### config.mk
export PLATFORM = ihp-sg13g2
export DESIGN_NAME = mem_access_stage
export DESIGN_NICKNAME = d
export VERILOG_FILES = /design/src/rtl/mem_access_stage.sv
export SDC_FILE = /design/constraint.sdc
export NUM_CORES = 1
export LEC_CHECK = 0
export ABC_CLOCK_PERIOD_IN_PS = 2800
export BUFFER_PORTS_ARGS = -buffer_cell sg13g2_buf_2
export CAP_MARGIN = 0
export CORE_ASPECT_RATIO = 1.5
export CORE_MARGIN = 20
export CORE_UTILIZATION = 50
export DETAILED_ROUTE_END_ITERATION = 10
export MAX_ROUTING_LAYER = Metal4
export PLACE_DENSITY = 0.85
export SLEW_MARGIN = 20
export SYNTH_ARGS = -nofsm -noshare
export SYNTH_HDL_FRONTEND = slang
export SYNTH_SLANG_ARGS = --single-unit
### constraint.sdc
create_clock -name clk -period 2.8 [get_ports clk]
set_clock_uncertainty 0.15 [all_clocks]
set_input_delay 0.42 -clock clk [delete_from_list [all_inputs] [get_ports clk]]
set_output_delay 0.42 -clock clk [all_outputs]
set_load 0.05 [all_outputs]
### src/rtl/mem_access_stage.sv
// LEGv8 memory stage: forwards ALU results or runs a req/ack data-memory access,
// stalling upstream while the access is outstanding and emitting registered writeback fields.
module mem_access_stage #(
  parameter int WORD        = 64,
  parameter int ACK_TIMEOUT = 255
) (
  input  logic            clk,
  input  logic            rst_n,
  input  logic            ex_valid,
  input  logic [WORD-1:0] alu_result,
  input  logic [WORD-1:0] write_data,
  input  logic            mem_read,
  input  logic            mem_write,
  input  logic            reg_write,
  input  logic [4:0]      rd,
  output logic            mem_stall,
  output logic            dmem_req,
  output logic            dmem_we,
  output logic [WORD-1:0] dmem_addr,
  output logic [WORD-1:0] dmem_wdata,
  input  logic            dmem_ack,
  input  logic [WORD-1:0] dmem_rdata,
  output logic            wb_valid,
  output logic [WORD-1:0] wb_data,
  output logic [4:0]      wb_rd,
  output logic            wb_reg_write,
  output logic            fault
);

  typedef enum logic {IDLE, ACCESS} state_t;

  // The counter holds completed waiting cycles, so the last permitted ACCESS
  // cycle is the one where it reads ACK_TIMEOUT-1.
  localparam logic [15:0] TO_LAST = 16'(ACK_TIMEOUT - 1);

  state_t      state, state_nxt;
  logic [15:0] cnt;
  logic        cap_load;
  logic [4:0]  cap_rd;
  logic        cap_reg_write;

  logic mem_op, aligned, timeout_hit, rd_writable;
  logic issue, retire_alu, fault_misalign, retire_ack, retire_timeout;

  assign mem_op      = ex_valid & (mem_read | mem_write);
  assign aligned     = (alu_result[2:0] == 3'b000);
  assign timeout_hit = (cnt == TO_LAST);
  assign rd_writable = (rd != 5'd31);

  always_ff @(posedge clk or negedge rst_n) begin
    if (!rst_n) state <= IDLE;
    else        state <= state_nxt;
  end

  always_comb begin
    state_nxt      = state;
    mem_stall      = 1'b0;
    issue          = 1'b0;
    retire_alu     = 1'b0;
    fault_misalign = 1'b0;
    retire_ack     = 1'b0;
    retire_timeout = 1'b0;
    case (state)
      IDLE: begin
        if (mem_op) begin
          if (aligned) begin
            issue     = 1'b1;
            mem_stall = 1'b1;
            state_nxt = ACCESS;
          end else begin
            fault_misalign = 1'b1;
          end
        end else if (ex_valid) begin
          retire_alu = 1'b1;
        end
      end
      ACCESS: begin
        // Ack takes priority over an expiring timeout in the same cycle.
        if (dmem_ack) begin
          retire_ack = 1'b1;
          state_nxt  = IDLE;
        end else if (timeout_hit) begin
          retire_timeout = 1'b1;
          state_nxt      = IDLE;
        end else begin
          mem_stall = 1'b1;
        end
      end
      default: state_nxt = IDLE;
    endcase
  end

  // Memory request side and captured instruction context.
  always_ff @(posedge clk or negedge rst_n) begin
    if (!rst_n) begin
      dmem_req      <= 1'b0;
      dmem_we       <= 1'b0;
      dmem_addr     <= '0;
      dmem_wdata    <= '0;
      cap_load      <= 1'b0;
      cap_rd        <= '0;
      cap_reg_write <= 1'b0;
      cnt           <= '0;
    end else begin
      if (issue) begin
        dmem_req      <= 1'b1;
        dmem_we       <= mem_write;
        dmem_addr     <= alu_result;
        dmem_wdata    <= write_data;
        cap_load      <= ~mem_write;
        cap_rd        <= rd;
        cap_reg_write <= reg_write & rd_writable;
        cnt           <= '0;
      end else if (retire_ack || retire_timeout) begin
        dmem_req <= 1'b0;
      end else if (state == ACCESS) begin
        cnt <= cnt + 16'd1;
      end
    end
  end

  // Writeback side: wb_valid and fault pulse, the data fields hold between retirements.
  always_ff @(posedge clk or negedge rst_n) begin
    if (!rst_n) begin
      wb_valid     <= 1'b0;
      wb_data      <= '0;
      wb_rd        <= '0;
      wb_reg_write <= 1'b0;
      fault        <= 1'b0;
    end else begin
      wb_valid <= 1'b0;
      fault    <= 1'b0;
      if (retire_alu) begin
        wb_valid     <= 1'b1;
        wb_data      <= alu_result;
        wb_rd        <= rd;
        wb_reg_write <= reg_write & rd_writable;
      end else if (fault_misalign) begin
        wb_valid     <= 1'b1;
        fault        <= 1'b1;
        wb_data      <= alu_result;
        wb_rd        <= rd;
        wb_reg_write <= 1'b0;
      end else if (retire_ack) begin
        wb_valid     <= 1'b1;
        wb_data      <= cap_load ? dmem_rdata : dmem_addr;
        wb_rd        <= cap_rd;
        wb_reg_write <= cap_load & cap_reg_write;
      end else if (retire_timeout) begin
        wb_valid     <= 1'b1;
        fault        <= 1'b1;
        wb_data      <= dmem_addr;
        wb_rd        <= cap_rd;
        wb_reg_write <= 1'b0;
      end
    end
  end

endmodule

# [Word-level counts from Yosys, hierarchy flattened]
# Cells that the tools add are included.
[word_totals] out_inout_bits=203 reg_bits=226 romBits=0 ram_bits=0 mem_count=0 latchBits=0 inputBits=204 word_cells=72
[classes] order_cmp=0 div_mod_pow=0 n_eq_ne=3 bitwise=6 mux=42 multipliers=0 shifts=0 n_reduce_logical=6 n_addsub=1
[op_table] operator="$mux 64" count=5
[op_table] operator="$mux 16" count=3
[op_table] operator="$mux 1" count=29
[op_table] operator="$mux 5" count=4
[op_table] operator="$add 16x1->16 const B" count=1
[op_table] operator="$eq 16x8->1 const B" count=1
[op_table] operator="$ne 5x5->1 const B" count=1
[op_table] operator="$reduce_bool 2->1" count=2
[op_table] operator="$reduce_bool 4->1" count=1
[op_table] operator="$and 1x1->1" count=3
[op_table] operator="$logic_not 3->1" count=1
[op_table] operator="$ne 2x2->1 const B" count=1
[op_table] operator="$not 1->1" count=2
[op_table] operator="$pmux 1 s2" count=1
[op_table] operator="$reduce_and 2->1" count=1
[op_table] operator="$logic_or 1x1->1" count=1
[op_table] operator="$or 1x1->1" count=1

# [Depth between registers and ports, before layout]
# Gate-level depths: netlist (run 1).
[depth] depth_word=8 mapped_depth=9 depth_no_buf=5

# [Least setup slack after synthesis (run 1)]
# No wires, ideal clock.
[synth_path] path_type="input-to-output" from="input port mem_write" to="output port mem_stall" setup_slack_ps=875 required_ps=2230 t_arrival_ps=1355 n_path_buf=2 cell_stages=6 path_cell_list="or2_1 > nor2b_1 > nand2_1 > buf_1 > buf_1 > a21oi_1"
[synth_between] elab_chain_len=4
[synth_rtl] item="start: declaration" line="13" source="input logic mem_write,"
[synth_rtl] item="$or 1x1->1" line="45" source="assign mem_op = ex_valid & (mem_read | mem_write);"
[synth_rtl] item="$and 1x1->1" line="45"
[synth_rtl] item="$mux 1" line="65" source="if (mem_op) begin"
[synth_rtl] item="$pmux 1 s2" line="63" source="case (state)"
[synth_rtl] item="end: declaration" line="16" source="output logic mem_stall,"
# Every way passes these cells.

# [Final worst setup path (run 1)]
[layout_path] from="register cnt[3]" to="register wb_data[49]"
[layout_between] elab_chain_len=5
[layout_rtl] item="start: declaration" line="37" source="logic [15:0] cnt;"
[layout_rtl] item="start signal: assignment" line="117" source="cnt <= cnt + 16'd1;"
[layout_rtl] item="$eq 16x8->1" line="47" source="assign timeout_hit = (cnt == TO_LAST);"
[layout_rtl] item="$mux 1" line="82" source="end else if (timeout_hit) begin"
[layout_rtl] item="$mux 1" line="79" source="if (dmem_ack) begin"
[layout_rtl] item="$mux 1" line="63"
[layout_rtl] item="$reduce_bool 4->1 (no line)"
[layout_rtl] item="end signal: assignment" line="135" source="wb_data <= alu_result;"
[layout_rtl] item="end signal: assignment" line="141" source="wb_data <= alu_result;"
[layout_rtl] item="end signal: assignment" line="146" source="wb_data <= cap_load ? dmem_rdata : dmem_addr;"
[layout_rtl] item="end: declaration" line="24" source="output logic [WORD-1:0] wb_data,"
# Every way passes these cells.
# A chain may end at the register's enable or synchronous reset.

==> flow_summary.toml, run 1 <==
[synthesis]
avgSynthCellArea_sq_um = 21.0
yosysWarnings = 1
synth_top_area_share_pct = 61.6
synth_seq_cells = 226
syn_area_sq_mm = 0.0180
netlist_instances = 857
synth_nets = 1061
ys_types = 29
yosys-top-cells-area = "dfrbpq_1 62%, mux2_1 13%, a221oi_1 5.2%, o21ai_1 3.6%, nor2_1 3.3%"
yosysTopAreaCell = "dfrbpq_1"
seq_area_frac_synth_pct = 61.6

[timing]
finalHoldViolations = 0
rsz0062_at_grt = "false"
final_max_slew_viol_count = 0
layout_min_cycle_time_ns = 2.06
fmax_mhz = 485
worst_pin_slew_ns = 0.446
drv_fanout = 0
max_slew_margin_pct = 82.2
setup_viol = 0
fin_crit_sh_pct = 73.6
fin_setup_tns_ns = 0

[critical_path]
crit_slowest_cell = "nand4_1"
cpPeakStageDelay_ns = 0.32
required_ns = 2.80
cp-start-kind = "flip-flop"
critical_path_peak_fanout = 8
arrival_ns = 2.06
cp_cell_sequence = "nand4_1 -> nor3_2 -> a21o_1 -> buf_2 -> buf_2 -> buf_1 -> buf_1 -> a221oi_1"
critical_path_class = "reg -> reg"
end_kind = "flip-flop"

[power]
p_per_area_mw_per_mm2 = 613
p_comb_share_pct = 33.8
p_clk_share_pct = 19.9
ir_drop_v = 0.0109
swShare_pct = 33.7
p_sw_uw = 4900
power_frac_seq_pct = 46.3
p_leak_uw = 0.912
intPower_uw = 9660

[clock_network]
cts.sinks = 226
clk_latency_ns = 0.29
numCtsBuffers = 38
root_buffer = "buf_8"
cts_buffer_depth = 3
clk_pin_slew_ns = 0.03
cts_hold_buffers = 0
ctsResizeCount = 0
tritoncts = "built"
cts_setup_buffers = 0
h-tree-depth = 3

[cells_and_area]
syn2layout_area_growth_pct = 32.1
regArea_sq_mm = 0.0111
multi_input_area_sq_mm = 0.00595
num_antenna_cells = 0
fin_nets = 1570
stdcell_count = 1368
fillers = 1510
drive_above_1_share_pct = 33.6

[run]
max-cap-violations = 0

[floorplanning]
tap_cells = 0
io_pins = 407
start_util_pct = 51.3
core_area_sq_mm = 0.0351
rows = 60
chipWidth_um = 195
dieArea_sq_mm = 0.0530
die_h_um = 272

[route]
drt_first_pass_iters = 4
drc = 0
avgViaCountPerCell = 6.15
drt_iter0_markers = 465
vias = 8416
wl_per_cell_um = 35.5
drt_wl_total_um = 48600
ant_nets = 0

[global_routing]
grt_max_degree = 9
grt-ovfl-total = 0
grtUsagemetal2_pct = 31.0
use_metal4_pct = 0.187
grt_pass1_vias = 8505
grt_pass1_wl_um = 69600
grt_use_total_pct = 16.3
antenna_found_initial = 0
top_usage_layer = "Metal2"
grtUsagemetal3_pct = 17.4

[place]
dpl.cell_count = 1326
dp_hpwl_um = 38600
place.gp.congestion = 0.796
port_buffers = 406

[hold_path]
min_path_type = "reg -> reg"

[status]
status = "completed"
## cells in the final DEF (no fill, tap or decap), types with 2 or more instances in the layout
cell and instances:
a21o_1 3, xnor2_1 6, dfrbpq_1 226, buf_2 412
nand4_1 5, a221oi_1 65, nand2b_1 65, mux2_1 126
and2_1 7, inv_1 78, buf_16 33, nand2_1 19
buf_1 116, or4_1 2, buf_8 10, nor2_1 82
o21ai_1 72, nor3_2 2, xor2_1 9, nor3_1 4
a21oi_1 11, a22oi_1 6, nand3_1 3
## sequential cells by signal, summed over array words and instances, names as in the netlist
signal / cells
dmem_we: 1
state: 1
cap_rd: 5
dmem_req: 1
wb_rd: 5
cap_load: 1
cap_reg_write: 1
wb_reg_write: 1
wb_valid: 1
dmem_wdata: 64
fault: 1
dmem_addr: 64
cnt: 16
wb_data: 64
## cell families (layout without fill, tap and decap cells)
logic type             Yosys count  count (layout)  share of synthesized area [%]
flip-flops                     226             226                           61.6
AO/OA/AOI/OAI                  157             157                           10.0
XOR/XNOR                        15              15                           1.21
AND/OR/NAND/NOR                195             195                           9.14
buffers and inverters          138             649                           5.34
multiplexers                   126             126                           12.7
## power by group through the flow
stage	logic [uW]	registers, uW	clock network (uW)
3_3_place_gp	4810	6710	0
5_1_grt	5150	6840	3010
4_1_cts	4930	6750	2900
3_5_place_dp	4890	6750	0
2_1_floorplan	1250	8660	0
6_report	4920	6740	2890
## synthesized netlist by cell type
cell / instances
nand4_1: 5
xnor2_1: 6
a221oi_1: 65
mux2_1: 126
nand2_1: 19
xor2_1: 9
buf_4: 1
or4_1: 2
o21ai_1: 72
nor3_2: 2
nor4_2: 1
nor2_1: 82
buf_1: 48
nand3_1: 3
nor2b_1: 1
nand3b_1: 1
nor3_1: 4
a21o_1: 3
buf_2: 6
nand2b_1: 65
a21oi_1: 11
dfrbpq_1: 226
inv_1: 78
a22oi_1: 6
and2_1: 7
nor2_2: 1
and4_1: 1
or2_1: 1
buf_8: 5
## metrics by stage
stage / cell area [sq um] / setup WS [ns] / hold WS (ns) / utilization (%) / power, uW
global route: 23800 / 0.578 / 0.123 / 67.8 / 15000
finish: 23800 / 0.739 / 0.136 / 67.8 / 14600
global placement: 22000 / 0.689 / 0.122 / 62.9 / 11500
detailed placement: 22000 / 0.592 / 0.128 / 62.9 / 11600
CTS: 23800 / 0.717 / 0.124 / 67.8 / 14600
floorplan: 18000 / 0.875 / 0.113 / - / 9910
## worst max-delay path: cells and delay by family (launching register included)
family                 cells  cell delay [ns]
buffers and inverters      4             0.70
flip-flops                 1             0.20
AO/OA/AOI/OAI              2             0.37
AND/OR/NAND/NOR            2             0.50
## area by class of cell
type	count	area share, %
flip-flops and latches	226	46.6
multi-input cells	493	25.0
repair buffers	529	19.4
clock buffers	42	7.19
inverters	78	1.79
## worst paths after layout
check | startpoint | to | slack [ns] | depth (start not counted)
max | cnt[3] | wb_data[49] | 0.74 | 8
min | cap_rd[3] | cap_rd[3] | 0.14 | 2
max reg2reg | cnt[3] | wb_data[49] | 0.74 | 8
min reg2reg | cap_rd[3] | cap_rd[3] | 0.14 | 2
max in group asynchronous | rst_n | dmem_wdata[62] | 1.38 | 4
min in group asynchronous | rst_n | dmem_wdata[13] | 0.28 | 1
## layer usage
layer	up-vias	routed length, um
Metal3	218	20600
Metal1	4171	-
Metal5	-	0
Metal2	4027	26400
Metal4	0	1590
(Power assumes the default switching activity.)
==> run 2, diff against run 1 <==
Settings changed: ABC_CLOCK_PERIOD_IN_PS 2800 to 1900.
Clock period 2.8 ns to 1.9 ns, I/O delays scaled along.
==> run 2 against run 1 <==
Power increased by 48%. Worst setup slack got worse by 0.61 ns. Worst hold slack got worse by 0.097 ns. Routed wire length decreased by 0.62%. Non-clock buffer count increased by 16. Final area increased by 1.4%. Via count increased by 2.2%. Largest cell class unchanged. Largest power group unchanged. Sequential cell count unchanged. Sequential share of layout area decreased by 0.65 points. Die area unchanged. Combinational power increased by 50%. Critical path depth decreased by 3.
==> flow_summary.toml, run 2 (synthesized netlist as in run 1, its figures left out) <==
[floorplanning]
core_area_sq_mm = 0.0351
tap_cells = 0
rows = 60
start_util_pct = 51.3
die_h_um = 272
dieArea_sq_mm = 0.0530
io_pins = 407
chipWidth_um = 195

[route]
drt_wl_total_um = 48300
wl_per_cell_um = 34.9
avgViaCountPerCell = 6.21
vias = 8600
metal3_length_um = 20400
ant_nets = 0
drt_first_pass_iters = 4
drc = 0
drt_iter0_markers = 534
metal2Wirelength_um = 26200
wl_metal4_um = 1710

[clock_network]
cts_hold_buffers = 1
cts.sinks = 226
cts_buffer_depth = 3
tritoncts = "built"
clk_pin_slew_ns = 0.03
numCtsBuffers = 38
ctsResizeCount = 0
h-tree-depth = 3
cts_setup_buffers = 0
root_buffer = "buf_8"
clk_latency_ns = 0.29

[power]
p_leak_uw = 0.902
ir_drop_v = 0.0132
p_per_area_mw_per_mm2 = 893

[timing]
fmax_mhz = 565
final_max_slew_viol_count = 0
layout_min_cycle_time_ns = 1.77
finalHoldViolations = 0
max_slew_margin_pct = 85.8
drv_fanout = 0
setup_viol = 0
fin_setup_tns_ns = 0
fin_crit_sh_pct = 93.1
rsz0062_at_grt = "false"
worst_pin_slew_ns = 0.355
fin_ws_ns = 0.131

[status]
status = "completed"

[hold_path]
min_path_type = "in -> reg"

[critical_path]
crit_family = "simple AND/OR/NAND/NOR gates"
crit_buf_inv = 1
critical_path_class = "reg -> out"
ff2ff_setup_slack_ns = 0.27
cpPeakStageDelay_ns = 0.21
required_ns = 1.46
cp-start-kind = "flip-flop"
cp_cell_sequence = "nand2b_1 -> nor2b_1 -> nand2_1 -> a21oi_1 -> buf_2"
crit_slowest_cell = "nand2_1"
critical_path_peak_fanout = 6
arrival_ns = 1.33
end_kind = "output port"

[global_routing]
grt_use_total_pct = 16.3
grt_pass1_vias = 8560
grt_pass1_wl_um = 69700
antenna_found_initial = 0
grt-ovfl-total = 0
grt_max_degree = 9

[cells_and_area]
most-common-layout-cells = "430 x buf_2, 226 x dfrbpq_1, 126 x mux2_1"
final_common_cell = "buf_2"
drive_above_1_share_pct = 35.7
num_antenna_cells = 0
regArea_sq_mm = 0.0111
reg.largest.list = "dmem_addr: 64 flops, dmem_wdata: 64 flops, wb_data: 64 flops"
fillers = 1495
multi_input_area_sq_mm = 0.00595
fin_nets = 1586
syn2layout_area_growth_pct = 34.0

[place]
place.gp.congestion = 0.821
pre_cts_ws_ns = 0.153
dp_hpwl_um = 38900
port_buffers = 406

[run]
max-cap-violations = 0
run 2: worst reg2reg max path: stages, from the launching register on:
cell      delay [ns]
dfrbpq_1        0.21
or4_1           0.24
nor3_2          0.14
a21o_1          0.19
buf_2           0.16
buf_1           0.20
nand2_1         0.10
a22oi_1         0.10
run 2: final cells by class:
class	count	area share [%]
clock buffers	42	7.09
multi-input cells	493	24.7
repair buffers	545	20.5
flip-flops and latches	226	46.0
inverters	78	1.76
run 2: final timing paths:
path	startpoint	to	depth (start not counted)
min in group asynchronous	rst_n	wb_data[19]	3
max	state	mem_stall	5
max reg2reg	cnt[9]	wb_rd[2]	7
min	alu_result[18]	wb_data[18]	3
max in group asynchronous	rst_n	dmem_wdata[35]	4
min reg2reg	cap_rd[2]	cap_rd[2]	2
run 2: where the power goes:
part	switching [uW]	total, uW	internal, uW
sequential	777	9880	9100
combinational	5020	7360	2340
clock	1420	4290	2860
total	7220	21500	14300
run 2: metal layers:
| metal | global-route usage, % | part of all wire, % | up-vias |
|---|---|---|---|
| Metal3 | 17.2 | 42 | 266 |
| Metal2 | 31.3 | 54 | 4128 |
| Metal5 | - | 0 | - |
| Metal1 | - | - | 4206 |
| Metal4 | 0.212 | 3.5 | 0 |
run 2: through the flow:
step | total power (uW) | instance area, sq um | hold WS [ns] | cells | util, %
final | 21500 | 24100 | 0.0389 | 1384 | 68.7
after global routing | 22200 | 24100 | 0.00585 | 1384 | 68.7
after CTS | 21600 | 24100 | 0.0144 | 1384 | 68.7
after detailed placement | 17200 | 22400 | 0.127 | 1341 | 63.8
after global placement | 17000 | 22400 | 0.123 | 1341 | 63.8
after floorplan | 14600 | 18000 | 0.113 | 857 | -
==> run 3, diff against run 2 <==
Settings changed: BUFFER_PORTS_ARGS -buffer_cell sg13g2_buf_2 to default, CTS_CLUSTER_SIZE from default to 6, DONT_BUFFER_PORTS from default to 1, PLACE_DENSITY 0.85 to 0.71.
==> run 3 against run 2 <==
The run now ends with hold timing unresolved. Maximum frequency down 0.20%. Worst hold slack lost 0.076 ns. Clock power rose by 15%. Global-route usage fell by 0.46 points. Die area unchanged. Power is 2.7% lower. First-iteration DRC count is 5.4% lower. Routed wire length shrank 4.1%. Critical path depth did not move. Critical path type unchanged. Critical endpoint unchanged. Largest power group unchanged.
==> flow_summary.toml, run 3 (synthesized netlist as in run 1, its figures left out) <==
[status]
status = "finished, violations left"
violations = "hold timing"

[timing]
max_slew_margin_pct = 83.0
worst_pin_slew_ns = 0.425
fmax_mhz = 564
finalHoldViolations = 8
fin_setup_tns_ns = 0
setup_viol = 0
rsz0062_at_grt = "false"
final_max_slew_viol_count = 0
whs_ns = -0.0369
fin_crit_sh_pct = 93.3
layout_min_cycle_time_ns = 1.77
drv_fanout = 0

[global_routing]
grt_pass1_wl_um = 66900
grt-ovfl-total = 0
antenna_found_initial = 1
grt_pass1_vias = 7640
grt_use_total_pct = 15.9
grt_max_degree = 227

[power]
finalPower_uw = 20900
ir_drop_v = 0.0124
power_frac_seq_pct = 64.0
p_sw_uw = 7020
p_per_area_mw_per_mm2 = 927
p_leak_uw = 1.00
p_comb_share_pct = 12.3
swShare_pct = 33.5
intPower_uw = 13900
p_clk_share_pct = 23.6

[floorplanning]
io_pins = 407
tap_cells = 0
core_area_sq_mm = 0.0351
rows = 60
start_util_pct = 51.3
die_h_um = 272
chipWidth_um = 195
dieArea_sq_mm = 0.0530

[critical_path]
r2r_start = "cnt[13]"
critical_path_class = "reg -> out"
end_kind = "output port"
crit_slowest_cell = "nand2_1"
required_ns = 1.46
cp_cell_sequence = "nand2b_1 -> nor2b_1 -> nand2_1 -> a21oi_1 -> buf_2"
arrival_ns = 1.34
cp-start-kind = "flip-flop"
cpPeakStageDelay_ns = 0.26
reg2regPathDepth = 7
critical_path_peak_fanout = 7
timing.rr.end = "wb_data[22]"
ff2ff_setup_slack_ns = 0.28

[clock_network]
clk_latency_ns = 0.30
h-tree-depth = 3
cts_setup_buffers = 0
cts_buffer_depth = 3
cts.sinks = 226
cts_hold_buffers = 136
clk_pin_slew_ns = 0.02
ctsResizeCount = 0
tritoncts = "built"
root_buffer = "buf_8"
numCtsBuffers = 47

[cells_and_area]
final_common_cell = "dfrbpq_1"
most-common-layout-cells = "226 x dfrbpq_1, 136 x dlygate4sd3_1, 126 x mux2_1"
syn2layout_area_growth_pct = 25.7
reg.largest.list = "dmem_addr: 64 flops, dmem_wdata: 64 flops, wb_data: 64 flops"
drive_above_1_share_pct = 7.40
final_cell_area_sq_mm = 0.0226
fin_nets = 1284
postLayoutCoreUtil_pct = 64.5

[route]
drt_first_pass_iters = 4
wl_metal4_um = 1240
drt_iter0_markers = 505
drc = 0
metal3_length_um = 20800
vias = 7499
top_layer = "Metal4"
wl_per_cell_um = 42.8
drt_wl_total_um = 46300
ant_nets = 0
metal2Wirelength_um = 24300
avgViaCountPerCell = 6.92

[place]
place.gp.congestion = 0.799
place_area_sq_mm = 0.0183
port_buffers = 0
dp_hpwl_um = 32700

[run]
max-cap-violations = 0

[hold_path]
min_path_type = "in -> async"
[run 3: cell count changes in the layout (fill, tap and decap cells not counted), sizes merged]
cell | previous run | this run
buf | 586 | 147
dlygate4sd3 | 1 | 136
antennanp | 0 | 2
inv | 78 | 79
[run 3: power by group through the flow]
stage | Sequential [uW] | Clock [uW] | Combinational (uW)
after floorplan | 12800 | 0 | 1840
after global placement | 13400 | 0 | 2230
after detailed placement | 13400 | 0 | 2310
after CTS | 13400 | 4940 | 2520
after global routing | 13600 | 5140 | 2850
final | 13400 | 4950 | 2590
[run 3: how the worst max path moves through the flow]
stage               from     endpoint  depth (start not counted)
3_5_place_dp    dmem_ack  wb_data[22]                          7
4_1_cts            state    mem_stall                          5
3_3_place_gp    dmem_ack  wb_data[23]                          7
5_1_grt            state    mem_stall                          5
6_report           state    mem_stall                          5
2_1_floorplan  mem_write    mem_stall                          6
[run 3: critical path, delay by kind of cell (launching register included)]
family                 cells  cell delay, ns
and+or+nand+nor            3            0.53
buffers and inverters      1            0.17
DFF                        1            0.20
AOI/OAI and AO/OA          1            0.14
[run 3: cell type report]
class | count | area [sq um]
antenna | 2 | 10.9
clock buffer | 49 | 2030
clock inverter | 1 | 7.26
fill | 1483 | 12500
inverter | 78 | 425
multi-input combinational | 493 | 5950
sequential | 226 | 11100
timing repair buffer | 234 | 3110
[run 3: metrics by stage]
stage	std cells	setup WS, ns
after floorplan	857	0.245
after global placement	895	0.287
after detailed placement	895	0.219
after CTS	1081	0.110
after global routing	1083	0.0255
final	1083	0.127
[run 3: routing by layer]
metal,vias up,global-route usage [%]
Metal2,3717,29.1
Metal4,0,0.0934
Metal1,3603,-
Metal3,179,17.7
Metal5,-,-
